## src/rtl/oci_dct_pkg.sv

```systemverilog
// Shared types and constants for the OCI data-compression-trace buffer sequencer.
package oci_dct_pkg;

    localparam int ATOM_W = 2;
    localparam int SLOTS  = 15;
    localparam int CNT_W  = 4;
    localparam int BUF_W  = ATOM_W * SLOTS;

    typedef logic [BUF_W-1:0]  dct_buf_t;
    typedef logic [CNT_W-1:0]  dct_cnt_t;
    typedef logic [ATOM_W-1:0] dct_atom_t;

    typedef enum logic [1:0] {
        RUN       = 2'd0,
        END_FLUSH = 2'd1,
        END_DRAIN = 2'd2,
        ENDED     = 2'd3
    } end_state_e;

    // Writes one atom into the given slot; an out-of-range slot leaves the buffer untouched.
    function automatic dct_buf_t put_atom(dct_buf_t buf_in, dct_cnt_t slot, dct_atom_t atom);
        dct_buf_t r;
        r = buf_in;
        for (int i = 0; i < SLOTS; i++) begin
            if (slot == dct_cnt_t'(i)) begin
                r[i*ATOM_W +: ATOM_W] = atom;
            end else begin
                r[i*ATOM_W +: ATOM_W] = buf_in[i*ATOM_W +: ATOM_W];
            end
        end
        return r;
    endfunction

endpackage

```

## src/rtl/oci_dct_frame_reg.sv

```systemverilog
// Output frame register: holds a frame under backpressure and counts accepted frames.
module oci_dct_frame_reg
    import oci_dct_pkg::*;
#(
    parameter int FCNT_W = 16
) (
    input  logic              clk,
    input  logic              reset_n,
    input  logic              load,
    input  dct_buf_t          load_data,
    input  dct_cnt_t          load_count,
    input  logic              frame_ready,
    output logic              frame_valid,
    output dct_buf_t          frame_data,
    output dct_cnt_t          frame_count,
    output logic [FCNT_W-1:0] frames_emitted,
    output logic              slot_free
);

    logic              frame_valid_q, frame_valid_d;
    dct_buf_t          frame_data_q, frame_data_d;
    dct_cnt_t          frame_count_q, frame_count_d;
    logic [FCNT_W-1:0] frames_emitted_q, frames_emitted_d;
    logic              handshake_s;

    assign handshake_s = frame_valid_q && frame_ready;
    // A new load may replace a frame only when the sink takes the old one this cycle.
    assign slot_free   = !frame_valid_q || frame_ready;

    // Next-state for the output register and emitted-frame counter.
    always_comb begin
        frame_valid_d    = frame_valid_q;
        frame_data_d     = frame_data_q;
        frame_count_d    = frame_count_q;
        frames_emitted_d = frames_emitted_q;
        if (load) begin
            frame_valid_d = 1'b1;
            frame_data_d  = load_data;
            frame_count_d = load_count;
        end else if (handshake_s) begin
            frame_valid_d = 1'b0;
        end else begin
            frame_valid_d = frame_valid_q;
        end
        if (handshake_s) begin
            frames_emitted_d = frames_emitted_q + {{(FCNT_W-1){1'b0}}, 1'b1};
        end else begin
            frames_emitted_d = frames_emitted_q;
        end
    end

    // Output register state.
    always_ff @(posedge clk or negedge reset_n) begin
        if (!reset_n) begin
            frame_valid_q    <= 1'b0;
            frame_data_q     <= '0;
            frame_count_q    <= '0;
            frames_emitted_q <= '0;
        end else begin
            frame_valid_q    <= frame_valid_d;
            frame_data_q     <= frame_data_d;
            frame_count_q    <= frame_count_d;
            frames_emitted_q <= frames_emitted_d;
        end
    end

    assign frame_valid    = frame_valid_q;
    assign frame_data     = frame_data_q;
    assign frame_count    = frame_count_q;
    assign frames_emitted = frames_emitted_q;

endmodule

```

## src/rtl/oci_dct_pack_ctrl.sv

```systemverilog
// Packs 2-bit trace atoms into a 30-bit live buffer, hands full/flushed buffers downstream,
// and runs the end-of-test drain that raises test_has_ended.
module oci_dct_pack_ctrl
    import oci_dct_pkg::*;
#(
    parameter int FCNT_W = 16
) (
    input  logic              clk,
    input  logic              reset_n,
    input  logic              atom_valid,
    input  logic [ATOM_W-1:0] atom_data,
    output logic              atom_ready,
    input  logic              flush_req,
    input  logic              test_ending,
    output logic              frame_valid,
    input  logic              frame_ready,
    output logic [BUF_W-1:0]  frame_data,
    output logic [CNT_W-1:0]  frame_count,
    output logic [BUF_W-1:0]  dct_buffer,
    output logic [CNT_W-1:0]  dct_count,
    output logic              test_has_ended,
    output logic [FCNT_W-1:0] frames_emitted
);

    end_state_e state_q, state_d;
    dct_buf_t   dct_buffer_q, dct_buffer_d;
    dct_cnt_t   dct_count_q, dct_count_d;
    logic       flush_pending_q, flush_pending_d;
    logic       ended_q, ended_d;
    logic       ready_en_q;

    dct_buf_t   base_buf_s;
    dct_cnt_t   base_cnt_s;
    logic       full_s, nonempty_s, atom_ready_s, accept_s, xfer_s;
    logic       slot_free_s, frame_valid_s;

    assign full_s       = (dct_count_q == dct_cnt_t'(SLOTS));
    assign nonempty_s   = (dct_count_q != dct_cnt_t'(0));
    // ready_en_q keeps atom_ready low while reset is asserted, as the reset state is RUN.
    assign atom_ready_s = ready_en_q && (state_q == RUN) && (dct_count_q < dct_cnt_t'(SLOTS));
    assign accept_s     = atom_valid && atom_ready_s;
    assign xfer_s       = (full_s || flush_pending_q || (state_q == END_FLUSH))
                          && nonempty_s && slot_free_s;

    // Packer, flush tracking and end-of-test sequencing.
    always_comb begin
        base_buf_s      = dct_buffer_q;
        base_cnt_s      = dct_count_q;
        dct_buffer_d    = dct_buffer_q;
        dct_count_d     = dct_count_q;
        flush_pending_d = flush_pending_q;
        state_d         = state_q;

        if (xfer_s) begin
            base_buf_s = '0;
            base_cnt_s = dct_cnt_t'(0);
        end else begin
            base_buf_s = dct_buffer_q;
            base_cnt_s = dct_count_q;
        end

        if (accept_s) begin
            dct_buffer_d = put_atom(base_buf_s, base_cnt_s, atom_data);
            dct_count_d  = base_cnt_s + dct_cnt_t'(1);
        end else begin
            dct_buffer_d = base_buf_s;
            dct_count_d  = base_cnt_s;
        end

        // A flush arriving with the transfer applies to the old buffer, not the new one.
        if (xfer_s) begin
            flush_pending_d = 1'b0;
        end else if (flush_req && nonempty_s) begin
            flush_pending_d = 1'b1;
        end else begin
            flush_pending_d = flush_pending_q;
        end

        case (state_q)
            RUN:       state_d = test_ending ? END_FLUSH : RUN;
            END_FLUSH: state_d = nonempty_s ? END_FLUSH : END_DRAIN;
            END_DRAIN: state_d = frame_valid_s ? END_DRAIN : ENDED;
            ENDED:     state_d = ENDED;
            default:   state_d = RUN;
        endcase

        ended_d = (state_d == ENDED);
    end

    // Live buffer, FSM and sticky end flag.
    always_ff @(posedge clk or negedge reset_n) begin
        if (!reset_n) begin
            state_q         <= RUN;
            dct_buffer_q    <= '0;
            dct_count_q     <= dct_cnt_t'(0);
            flush_pending_q <= 1'b0;
            ended_q         <= 1'b0;
            ready_en_q      <= 1'b0;
        end else begin
            state_q         <= state_d;
            dct_buffer_q    <= dct_buffer_d;
            dct_count_q     <= dct_count_d;
            flush_pending_q <= flush_pending_d;
            ended_q         <= ended_d;
            ready_en_q      <= 1'b1;
        end
    end

    oci_dct_frame_reg #(
        .FCNT_W (FCNT_W)
    ) u_frame_reg (
        .clk            (clk),
        .reset_n        (reset_n),
        .load           (xfer_s),
        .load_data      (dct_buffer_q),
        .load_count     (dct_count_q),
        .frame_ready    (frame_ready),
        .frame_valid    (frame_valid_s),
        .frame_data     (frame_data),
        .frame_count    (frame_count),
        .frames_emitted (frames_emitted),
        .slot_free      (slot_free_s)
    );

    assign atom_ready     = atom_ready_s;
    assign frame_valid    = frame_valid_s;
    assign dct_buffer     = dct_buffer_q;
    assign dct_count      = dct_count_q;
    assign test_has_ended = ended_q;

endmodule

```

## config.mk

```make
export PLATFORM = asap7
export DESIGN_NAME = oci_dct_pack_ctrl
export DESIGN_NICKNAME = d
export VERILOG_FILES = /design/src/rtl/oci_dct_pkg.sv /design/src/rtl/oci_dct_frame_reg.sv /design/src/rtl/oci_dct_pack_ctrl.sv
export SDC_FILE = /design/constraint.sdc
export NUM_CORES = 1
export LEC_CHECK = 0
export BUFFER_PORTS_ARGS = -buffer_cell BUFx4_ASAP7_75t_R
export CAP_MARGIN = 20
export CORE_MARGIN = 0.5
export CORE_UTILIZATION = 46
export CORNER = WC
export CTS_CLUSTER_SIZE = 40
export DETAILED_ROUTE_END_ITERATION = 7
export PLACE_DENSITY = 0.7
export REMOVE_ABC_BUFFERS = 1
export SLEW_MARGIN = 0
export SYNTH_ARGS = -nofsm -noshare
export SYNTH_HDL_FRONTEND = slang
export SYNTH_HIERARCHICAL = 1
export SYNTH_MINIMUM_KEEP_SIZE = 0
export SYNTH_SLANG_ARGS = --single-unit
export TNS_END_PERCENT = 50
```

## constraint.sdc

```tcl
# times in ps, capacitances in fF
create_clock -name clk -period 1270 [get_ports clk]
set_input_delay 63.5 -clock clk [delete_from_list [all_inputs] [get_ports clk]]
set_output_delay 63.5 -clock clk [all_outputs]
set_load 2 [all_outputs]
```

-- Word-level counts from Yosys, hierarchy flattened
Cells that the tools add are included.
- output and inout port bits: 87
- register bits after elaboration: 90
- add/sub/neg operators: 2
- equality and inequality tests: 19
- magnitude comparators: 1
- reductions and logical operators: 16
- mux-type cells: 27
- operators with widths (operator ; number):
    two-way mux 30 bit ; 2
    equality test 4 bit, second input constant ; 8
    two-way mux 2 bit ; 16
    adder 16 x 1 -> 16 bit, second input constant ; 1
    equality test 4 x 3 -> 1 bit, second input constant ; 4
    equality test 4 x 2 -> 1 bit, second input constant ; 2
    two-way mux 4 bit ; 2
    one-hot mux 2 bit (4 select lines) ; 1
    logical AND 1 bit ; 7
    equality test 2 bit, second input constant ; 3
    two-way mux 1 bit ; 6
    adder 4 x 1 -> 4 bit, second input constant ; 1
    equality test 4 x 1 -> 1 bit, second input constant ; 1
    zero test 4 bit ; 1
    < comparator 4 bit, second input constant ; 1
    nonzero test 2 bit ; 2
    nonzero test 4 bit ; 1
    logical OR 1 bit ; 3
    equality test 2 x 1 -> 1 bit, second input constant ; 1
    zero test 2 bit ; 1
    zero test 1 bit ; 1

-- Longest topological paths before layout
Gate-level depths: netlist (run 1).
- depth after elaboration: 9
- mapped depth: 10

-- By module
The synthesis (run 1) kept the hierarchy.
- modules (own cells, without submodules) (module ; cells each ; sequential area each (um2) ; instances ; area an instance (um2)):
    oci_dct_frame_reg ; 222 ; 19.333 ; 1 ; 33.199
    oci_dct_pack_ctrl ; 227 ; 14.784 ; 1 ; 31.362

-- Worst setup path after synthesis (run 1)
OpenSTA, ideal clock, no wires.
- path type: register to register
- start point: register u_frame_reg.frame_valid_q, in the netlist u_frame_reg/frame_valid
- end point: register u_frame_reg.frame_data_q[12], in the netlist u_frame_reg/frame_data[12]
- setup time: 34.8 ps
- path buffers: 3
- period minus slack after synthesis: 543.0 ps
- path slack: 727.0 ps
- required time: 1235.2 ps
- stages on the path, launching flop included: 11
- arrival: 508.3 ps
- path through: DFFASRHQNx1 > OR2x2 > BUFx2 > INVx1 > OR2x2 > AO21x1 > INVx1 > BUFx3 > INVx1 > BUFx2 > AO21x1
- word-level cells in the longest chain between the ends: 3
- RTL lines (what ; line ; RTL):
    start: declaration ; oci_dct_frame_reg.sv:20 ; logic frame_valid_q, frame_valid_d;
    start signal: assignment ; oci_dct_frame_reg.sv:60 ; frame_valid_q <= frame_valid_d;
    zero test 1 bit ; oci_dct_frame_reg.sv:28 ; assign slot_free = !frame_valid_q || frame_ready;
    logical OR 1 bit ; oci_dct_frame_reg.sv:28 ;
    named net slot_free_s ; oci_dct_pack_ctrl.sv:35 ; logic slot_free_s, frame_valid_s;
    logical AND 1 bit ; oci_dct_pack_ctrl.sv:43 ; && nonempty_s && slot_free_s;
    named net xfer_s ; oci_dct_pack_ctrl.sv:34 ; logic full_s, nonempty_s, atom_ready_s, accept_s, xfer_s;
    end signal: assignment ; oci_dct_frame_reg.sv:61 ; frame_data_q <= frame_data_d;
    end: declaration ; oci_dct_frame_reg.sv:21 ; dct_buf_t frame_data_q, frame_data_d;
The timed path passes the listed nets, and every way through them passes these cells.
A chain may end at the register's enable or synchronous reset.

-- Worst setup path in the final report (run 1)
- start point: register dct_count_q[3], in the netlist dct_count[3]
- end point: register dct_buffer_q[0], in the netlist dct_buffer[0]
- word-level cells in the longest chain between the ends: 9
- elaborated cells between the ends (all ways): 14
- classes of those cells: order compare: 1; eq/ne: 1; mux: 4; reduce/logical: 8
- RTL lines (what ; line ; RTL):
    start: declaration ; oci_dct_pack_ctrl.sv:27 ; dct_cnt_t dct_count_q, dct_count_d;
    start signal: assignment ; oci_dct_pack_ctrl.sv:95 ; dct_count_q <= dct_cnt_t'(0);
    start signal: assignment ; oci_dct_pack_ctrl.sv:102 ; dct_count_q <= dct_count_d;
    equality test 4 bit ; oci_dct_pack_ctrl.sv:37 ; assign full_s = (dct_count_q == dct_cnt_t'(SLOTS));
    logical OR 1 bit (2 in a row) ; oci_dct_pack_ctrl.sv:42 ; assign xfer_s = (full_s || flush_pending_q || (state_q == END_FLUSH))
    logical AND 1 bit (2 in a row) ; oci_dct_pack_ctrl.sv:43 ;
    two-way mux 4 bit ; oci_dct_pack_ctrl.sv:54 ; if (xfer_s) begin
    zero test 4 bit ; oci_dct_pkg.sv:25 ; if (slot == dct_cnt_t'(i)) begin
    two-way mux 2 bit ; oci_dct_pkg.sv:25 ;
    two-way mux 30 bit * ; oci_dct_pack_ctrl.sv:62 ; if (accept_s) begin
    named net dct_buffer_d[0] ; oci_dct_pack_ctrl.sv:26 ; dct_buf_t dct_buffer_q, dct_buffer_d;
    end signal: assignment ; oci_dct_pack_ctrl.sv:101 ; dct_buffer_q <= dct_buffer_d;
    end: declaration ; oci_dct_pack_ctrl.sv:26 ;
The timed path passes the listed nets; every way through them passes the cells marked *.

==> results.toml, run 1 <==
[clock_tree]
cts_tree = "built"
numCtsBuffers = 9
cts_setup_buffers = 0
cts_root_buf = "BUFx4"
htree_levels = 3
cts_sinks = 90
clk_latency_ps = 94
clock_tree.buffer_depth = 2
path_clk_slew_ps = 36

[hold_path]
hold_depth = 3
holdPathEnd = "u_frame_reg/frame_valid$_DFFE_PN0P_"
hold_start = "frame_ready"
min_path_type = "in2reg"

[floorplanning]
start_util_pct = 47.2
die_area_um2 = 165
pin_count = 95
rows = 43
core_area_um2 = 137
die_height_um = 12.8
die_w_um = 12.8

[layout]
fin_nets = 622
antennaDiodeCount = 0
area_growth_pct = 23.9
multi_input_area_um2 = 23.6
drive_above_1_share_pct = 35.2
stdcell_count = 705
fillers = 775
fin_area_um2 = 80.0
ff_latch_area_um2 = 34.1

[synth]
syn_area_um2 = 64.6
synth.distinct_cells = 31
yosysSeqAreaShare_pct = 52.8
yosys_warnings = 33
synth-seq-cells = 90
avgSynthCellArea_um2 = 0.144
syn_inst = 449

[placed_design]
place_congestion = 0.537
dp_hpwl_um = 863
place_ws_ps = 700
io_buffers = 94
dp_cells = 688
dpl_cell_area_um2 = 78.2

[setup_path]
reg2reg_depth = 6
endpoint_kind = "register"
arrival_ps = 637
crit_chain = "OR4x1, AO21x1, INVx2, BUFx2, OA21x2, AO22x1"
critPathSlowestCell = "DFFASRHQNx1"
critPathRequiredTime_ps = 1336
timing.rr.end = "dct_buffer[0]$_DFF_PN0_"
r2r_start = "dct_count[3]$_DFF_PN0_"
crit_family = "compound AO/OA/AOI/OAI gates"
startpoint_type = "register"
crit_path_start = "dct_count[3]$_DFF_PN0_"
crit_type = "reg2reg"
worst_path_largest_cell_delay_ps = 150
crit_path_max_fanout = 46
r2r_setup_slack_ps = 699
crit_buf_inv = 2

[sta]
finClkSkew_ps = 6.26
whs_ps = 14.9
worst_slew_pin_slew_ps = 257
hold_violations = 0
rsz0062_at_grt = "false"
post-route-min-period_ps = 571
finalSetupTns_ps = 0
fin_crit_sh_pct = 44.9
setup_slack_ps = 699
finalMaxSlewViolations = 0
fmax_mhz = 1750
finalSetupViolCount = 0
relSlewSlack_pct = 19.5

[grt]
grt_util_all_layers_pct = 9.34
first_global_vias = 4169
grt-ovfl-total = 0
grt_pass1_wl_um = 1960
grt_start_max_net_pins = 59

[detailed_routing]
drc = 0
via_count = 4421
m2_length_um = 452
routed_wirelength_um = 1200
wl_per_cell_um = 1.70
wl_m3_um = 601
first_pass_iters = 3
viasPerCell = 6.27
drt.antenna.violating_nets = 0
drtIter0Drc = 104
m4WireLength_um = 101

[job]
cap_violations = 0

[power_and_ir_drop]
power.density_nw_per_um2 = 2370
irDropWorstVdd_mv = 0.818
leakagePower_nw = 1000

[run_status]
outcome = "complete, no violations"
area by class of cell:
class	count	share of cell area, %
Clock inverter	1	0.109
Tie cell	91	4.98
Sequential cell	90	42.6
Timing Repair Buffer	98	12.4
Clock buffer	15	2.08
Tap cell	86	3.13
Multi-Input combinational cell	229	29.5
Inverter	95	5.25
registers in the layout (all words and copies together) (netlist names):
signal / count
dct_buffer: 30
dct_count: 4
flush_pending_q: 1
ready_en_q: 1
state_q: 2
test_has_ended: 1
u_frame_reg/frame_count: 4
u_frame_reg/frame_data: 30
u_frame_reg/frame_valid: 1
u_frame_reg/frames_emitted: 16
layer usage:
| layer | GRT usage, % | part of all wire, % |
|---|---|---|
| M5 | 3.51 | 3.7 |
| M6 | 0 | 0 |
| M3 | 18.5 | 50 |
| M7 | 0 | 0 |
| M4 | 2.73 | 8.4 |
| M2 | 21.3 | 38 |
stage by stage:
step,utilization (%),power [mW]
3_3_place_gp,57.2,0.152
4_1_cts,58.5,0.191
2_1_floorplan,-,0.122
3_5_place_dp,57.2,0.153
5_1_grt,58.5,0.198
6_report,58.5,0.190
cells by family (layout without fill, tap and decap cells):
group                     after synthesis  count (layout)  synth area share (%)
and+or+nand+nor                       113             113                  16.4
buffers and inverters                 128             209                  10.5
other                                   2              91                 0.136
xor gates and xnor gates               17              17                  4.31
AOI/OAI and AO/OA                      99              99                  15.8
DFF                                    90              90                  52.8
power breakdown:
group / internal, mW / total, mW / switching, mW
clock: 0.0183 / 0.0390 / 0.0207
combinational: 0.0364 / 0.0783 / 0.0411
sequential: 0.0643 / 0.0727 / 0.00825
total: 0.119 / 0.190 / 0.0700
worst min-delay path: cells and delay by family:
| kind | cells | cell delay [ps] |
|---|---|---|
| buf+inv | 1 | 29 |
| simple gates | 2 | 42 |
synthesized netlist by cell type, drive strengths merged:
cell	instances	area, µm²
TIEHI	2	0.0875
AOI211	6	1.05
AO21	59	5.16
AND4	3	0.306
AO211	1	0.233
AOI21	2	0.233
AND3	10	0.875
OR2	12	1.05
OR4	8	0.875
AND5	4	0.467
AO22	2	0.262
NOR2	3	0.262
AND2	45	3.94
INV	95	4.17
NOR3	3	0.481
BUF	33	2.62
OR3	6	0.525
OAI21	2	0.233
XNOR2	17	2.78
OR5	4	0.481
NAND2	15	1.31
DFFASRHQN	90	34.1
AO32	2	0.233
OA211	17	1.98
OA21	8	0.816
repair_timing:
| action | 4_1_cts | 5_1_grt |
|---|---|---|
| gates resized for setup | 0 | 0 |
| hold buffers | 0 | 1 |
| hold endpoints to repair | 0 | 1 |
worst max path at each step:
stage          cells after the start                                  end
2_1_floorplan                      5  u_frame_reg/frame_valid$_DFFE_PN0P_
3_3_place_gp                       6              dct_buffer[0]$_DFF_PN0_
3_5_place_dp                       6              dct_buffer[0]$_DFF_PN0_
4_1_cts                            6              dct_buffer[0]$_DFF_PN0_
5_1_grt                            6              dct_buffer[0]$_DFF_PN0_
6_report                           6              dct_buffer[0]$_DFF_PN0_
layout by cell type (no fill, tap or decap), types with 7 or more instances in the layout:
master,count
OR2x2,12
NAND2x1,15
XNOR2x2,13
AND3x1,10
AO21x1,59
OA21x2,8
AND2x2,45
BUFx2,7
BUFx4,103
INVx1,92
DFFASRHQNx1,90
OA211x2,17
TIEHIx1,91
Note: power is estimated with default switching activity, not from simulation.
==> run 2, diff against run 1 <==
==> constraint.sdc (replaced) <==
# times in ps, capacitances in fF
create_clock -name clk -period 575 [get_ports clk]
set_input_delay 28.75 -clock clk [delete_from_list [all_inputs] [get_ports clk]]
set_output_delay 28.75 -clock clk [all_outputs]
set_load 2 [all_outputs]
==> run 2 against run 1 <==
  * Worst hold slack lost 14 ps
  * Design area grew 1.2%
  * Critical endpoint is now u_frame_reg/frame_valid$_DFFE_PN0P_
  * Critical path type unchanged
  * Sequential cell count stayed put
  * Fmax up 9.4%
  * Largest cell class unchanged
==> results.toml, run 2 (synthesis results as in run 1) <==
[floorplanning]
core_area_um2 = 137
start_util_pct = 47.2
die_area_um2 = 165
die_w_um = 12.8
die_height_um = 12.8
rows = 43
pin_count = 95

[run_status]
outcome = "complete, no violations"

[clock_tree]
path_clk_slew_ps = 37
cts_root_buf = "BUFx4"
cts_tree = "built"
clock_tree.buffer_depth = 2
cts_resized = 0
htree_levels = 3
cts_sinks = 90
cts_setup_buffers = 0
numCtsBuffers = 9
clk_latency_ps = 95

[setup_path]
r2r_start = "dct_count[0]$_DFF_PN0_"
crit_family = "buffers and inverters"
cpMostUsedCell = "INVx2"
crit_type = "reg2reg"
critPathSlowestCell = "DFFASRHQNx1"
arrival_ps = 580
endpoint_kind = "register"
crit_path_max_fanout = 35
worst_path_largest_cell_delay_ps = 133
startpoint_type = "register"
critPathRequiredTime_ps = 633
crit_path_start = "dct_count[0]$_DFF_PN0_"
crit_chain = "OR4x1, AO21x1, INVx2, INVx2, NAND2x1"
crit_buf_inv = 2

[placed_design]
dp_hpwl_um = 863
io_buffers = 94
place_congestion = 0.528
dp_cells = 690
place_ws_ps = 50.5

[power_and_ir_drop]
leakagePower_nw = 1020
irDropWorstVdd_mv = 1.99
power.density_nw_per_um2 = 5340

[sta]
fmax_mhz = 1920
hold_violations = 0
rsz0062_at_grt = "false"
post-route-min-period_ps = 522
setup_slack_ps = 53.3
finalSetupViolCount = 0
relSlewSlack_pct = 18.3
finalSetupTns_ps = 0
fin_crit_sh_pct = 90.7
worst_slew_pin_slew_ps = 261
finClkSkew_ps = 6.25
finalMaxSlewViolations = 0

[layout]
post-route-util_pct = 59.3
fin_nets = 630
final_common_cell = "BUFx4"
area_growth_pct = 25.5
stdcell_count = 713
drive_above_1_share_pct = 36.0
fillers = 742
layout_common_cells = "103 x BUFx4, 92 x INVx1, 91 x TIEHIx1, 90 x DFFASRHQNx1, 59 x AO21x1"
antennaDiodeCount = 0

[grt]
grt_pass1_wl_um = 2000
first_global_vias = 4176
grt_util_all_layers_pct = 9.47
grt_start_max_net_pins = 72
grt-ovfl-total = 0

[detailed_routing]
via_count = 4470
drc = 0
drt.antenna.violating_nets = 0
routed_wirelength_um = 1210
first_pass_iters = 3
viasPerCell = 6.27
drtIter0Drc = 102
wl_per_cell_um = 1.69

[hold_path]
min_path_type = "in2async"

[job]
cap_violations = 0
==> run 2: changes by cell type in the layout (fill, tap and decap cells not counted) <==
cell,before,now
BUFx8,3,5
INVx4,1,0
BUFx6f,0,1
BUFx2,7,11
BUFx10,0,1
BUFx3,0,1
==> run 2: per-layer routing <==
layer  vias to the layer above  track usage [%]  wire length (µm)
M1                        1664                -                 -
M2                        2453             22.9               460
M3                         299             17.9               581
M4                          54             3.24               126
M5                           0             2.87                39
M6                           0                0                 0
M7                           -                0                 0
==> run 2: repair_timing <==
action | 4_1_cts | 5_1_grt
setup endpoints to repair | 0 | 0
hold endpoints to repair | 86 | 2
hold buffers | 5 | 2
==> run 2: worst paths after layout <==
| kind | endpoint | slack, ps | depth (start not counted) |
|---|---|---|---|
| setup / recovery | u_frame_reg/frame_valid$_DFFE_PN0P_ | 53 | 5 |
| hold / removal | u_frame_reg/frame_data[22]$_DFFE_PN0P_ | 0.5 | 2 |
| setup reg to reg | u_frame_reg/frame_valid$_DFFE_PN0P_ | 53 | 5 |
| hold reg to reg | u_frame_reg/frames_emitted[15]$_DFFE_PN0P_ | 101 | 2 |
| max in group asynchronous | u_frame_reg/frames_emitted[5]$_DFFE_PN0P_ | 405 | 3 |
| min in group clk | dct_count[0]$_DFF_PN0_ | 14 | 3 |
==> run 2: worst register-to-register path: stages (launching register included) <==
cell and delay, ps:
DFFASRHQNx1 133, OR4x1 85, AO21x1 48, INVx2 60
INVx2 111, NAND2x1 50
==> run 2: metrics by stage <==
step | area (µm²) | power, mW | hold slack, ps
floorplan | 65.8 | 0.268 | 0.502
global placement | 78.4 | 0.336 | 83.9
detailed placement | 78.4 | 0.338 | 84.2
CTS | 80.8 | 0.434 | 0.851
global route | 81.0 | 0.450 | 6.45
finish | 81.0 | 0.432 | 0.541
==> run 2: layout make-up <==
cell class	instances	area, µm²	area share (%)
Tie cell	91	3.98	4.91
Timing Repair Buffer	106	10.6	13.0
Clock buffer	16	2.07	2.56
Sequential cell	90	34.1	42.1
Multi-Input combinational cell	229	23.6	29.1
Inverter	95	4.20	5.18
Tap cell	86	2.51	3.10
==> run 2: where the power goes <==
group / switching, mW / leakage, nW / internal [mW]
Combinational: 0.0926 / 805 / 0.0820
Clock: 0.0458 / 36.5 / 0.0518
Sequential: 0.0171 / 180 / 0.142
==> run 3, diff against run 2 <==
--- a/config.mk
+++ b/config.mk
@@ -5,14 +5,18 @@
 export SDC_FILE = /design/constraint.sdc
 export NUM_CORES = 1
 export LEC_CHECK = 0
+export ABC_AREA = 1
 export BUFFER_PORTS_ARGS = -buffer_cell BUFx4_ASAP7_75t_R
 export CAP_MARGIN = 20
+export CELL_PAD_IN_SITES_DETAIL_PLACEMENT = 1
+export CELL_PAD_IN_SITES_GLOBAL_PLACEMENT = 1
 export CORE_MARGIN = 0.5
 export CORE_UTILIZATION = 46
 export CORNER = WC
+export CTS_CLUSTER_DIAMETER = 8
 export CTS_CLUSTER_SIZE = 40
 export DETAILED_ROUTE_END_ITERATION = 7
-export PLACE_DENSITY = 0.7
+export PLACE_DENSITY = 0.83
 export REMOVE_ABC_BUFFERS = 1
 export SLEW_MARGIN = 0
 export SYNTH_ARGS = -nofsm -noshare
==> run 3 against run 2 <==
  * Global-route usage is 0.19 points higher
  * Critical path depth is 3 higher
  * Via count is 6.7% higher
  * Count of clock-buffer cells in the layout is 4 lower
  * Register-to-register slack worse by 16 ps
  * Utilization is 0.71 points lower
  * Sequential cell count stayed put
  * Cell count is 12% higher
  * Worst hold slack better by 12 ps
  * Sequential power is 44% lower
  * Critical path type unchanged
  * Largest cell class unchanged
  * Highest routed layer unchanged
==> results.toml, run 3 <==
[detailed_routing]
viasPerCell = 5.98
first_pass_iters = 2
drt.antenna.violating_nets = 0
routed_wirelength_um = 1380
drc = 0
wl_per_cell_um = 1.74
via_count = 4770
drtIter0Drc = 92

[setup_path]
critPathRequiredTime_ps = 643
cpMostUsedCell = "NAND2x2"
crit_type = "reg2reg"
crit_path_max_fanout = 31
worst_path_largest_cell_delay_ps = 143
arrival_ps = 606
endpoint_kind = "register"
crit_chain = "NOR2x2, NAND2x2, NAND2x2, NAND2x1, BUFx2, AND2x2, OAI21x1, NAND2x2"
critPathSlowestCell = "DFFASRHQNx1"
startpoint_type = "register"
reg2reg_depth = 8
r2r_setup_slack_ps = 37

[synth]
yosys_warnings = 33
synthXorXnorAreaFrac_pct = 2.67
yosysSeqAreaShare_pct = 46.2
synth-seq-cells = 90
avgSynthCellArea_um2 = 0.145
synth_top_area_share_pct = 46.2
synth_commonest_cells = "101 x INVx1, 90 x DFFASRHQNx1, 49 x NOR2x1"
synth-simple-area-share_pct = 27.4
synthTopCellsByArea = "DFFASRHQNx1 46%, OAI21x1 7.6%, INVx1 6.0%, NOR2x1 5.8%, NAND3x1 5.0%"
yosysMostFrequentCell = "INVx1"
synth-adder-area-share_pct = 0
synth_compound_area_share_pct = 14.3
synth_flop_cell = "DFFASRHQNx1"
async_reset_ff_share_pct = 100
syn_area_um2 = 73.8
yosys.area.top_type = "DFFASRHQNx1"
syn_inst = 509
synth.distinct_cells = 27
synth_comb_area_leader = "simple AND/OR/NAND/NOR gates"

[placed_design]
dpl_cell_area_um2 = 89.2
io_buffers = 94
dp_hpwl_um = 1060
place_congestion = 0.550

[clock_tree]
clk_latency_ps = 95
htree_levels = 3
path_clk_slew_ps = 40
cts_root_buf = "BUFx4"
cts_setup_buffers = 0
cts_hold_buffers = 6
cts_tree = "built"
numCtsBuffers = 9
cts_sinks = 90
clock_tree.buffer_depth = 2
cts_resized = 0

[floorplanning]
die_w_um = 13.7
die_area_um2 = 187
start_util_pct = 47.2
die_height_um = 13.7
core_area_um2 = 156
rows = 46
pin_count = 95

[layout]
layout_common_cells = "103 x BUFx4, 100 x INVx1, 91 x TIEHIx1, 90 x DFFASRHQNx1, 49 x NOR2x1"
fin_nets = 709
fin_area_um2 = 91.5
antennaDiodeCount = 0
post-route-util_pct = 58.5
ff_latch_area_um2 = 34.1
final_common_cell = "BUFx4"
fillers = 1148
multi_input_area_um2 = 32.7
drive_above_1_share_pct = 32.2
area_growth_pct = 24.0

[grt]
grt-ovfl-total = 0
grt_pass1_wl_um = 2260
first_global_vias = 4737
grt_util_all_layers_pct = 9.66
grt_start_max_net_pins = 68

[power_and_ir_drop]
leakagePower_nw = 1200
power.density_nw_per_um2 = 2120
irDropWorstVdd_mv = 0.890

[sta]
worst_slew_pin_slew_ps = 262
fmax_mhz = 1860
finalSetupTns_ps = 0
finalMaxSlewViolations = 0
finClkSkew_ps = 6.20
relSlewSlack_pct = 18.0
finalSetupViolCount = 0
hold_violations = 0
rsz0062_at_grt = "false"
post-route-min-period_ps = 538
fin_crit_sh_pct = 93.6

[run_status]
outcome = "complete, no violations"

[hold_path]
min_path_type = "in2async"

[job]
cap_violations = 0
-- run 3: power breakdown --
part           switching, mW  internal [mW]  leakage (nW)
Combinational         0.0129        0.00526           995
Sequential           0.00160         0.0875           181
Clock                 0.0482         0.0370          28.5
Total                 0.0627          0.130          1200
-- run 3: through the flow --
step           setup WS, ps  cells  hold slack (ps)  power (mW)
2_1_floorplan          -301    581            0.502       0.103
3_3_place_gp           57.1    773             79.3       0.110
3_5_place_dp           41.4    773             79.8       0.110
4_1_cts                39.5    794            0.144       0.194
5_1_grt                18.6    797             18.6       0.201
6_report               36.8    797             12.3       0.194
-- run 3: final cells by class --
type,instances,area share (%)
inverters,114,5.88
well taps,92,2.93
clock inverters,3,0.287
clock buffers,12,1.53
multi-input cells,286,35.8
tie cells,91,4.35
repair buffers,109,11.9
flip-flops and latches,90,37.3
-- run 3: worst paths after layout --
check                                                            end                   start
min                        u_frame_reg/frames_emitted[8]$_DFFE_PN0P_                 reset_n
max                                          dct_buffer[2]$_DFF_PN0_  dct_count[0]$_DFF_PN0_
max reg2reg                                  dct_buffer[2]$_DFF_PN0_  dct_count[0]$_DFF_PN0_
min in group clk                             dct_buffer[1]$_DFF_PN0_            atom_data[1]
min reg2reg                                 test_has_ended$_DFF_PN0_    state_q[0]$_DFF_PN0_
max in group asynchronous  u_frame_reg/frames_emitted[7]$_DFFE_PN0P_                 reset_n
-- run 3: kinds of logic after synthesis --
group,Yosys count
and+or+nand+nor,174
buffers and inverters,131
DFF,90
other,2
xor gates and xnor gates,12
AOI/OAI and AO/OA,100
-- run 3: metal layers --
layer  GRT usage, %  wire (µm)  vias to the layer above  part of all wire [%]
M7                0          0                        -                     0
M6                0          0                        0                     0
M5             3.02         43                        0                   3.1
M4             2.42         88                       62                   6.4
M3             20.3        723                      203                    52
M2             21.5        530                     2689                    38
M1                -          -                     1816                     -
-- run 3: critical path, delay by kind of cell, from the launching register on --
family,cells,cell delay (ps)
buf+inv,1,98
simple gates,6,232
compound gates,1,22
flops,1,143
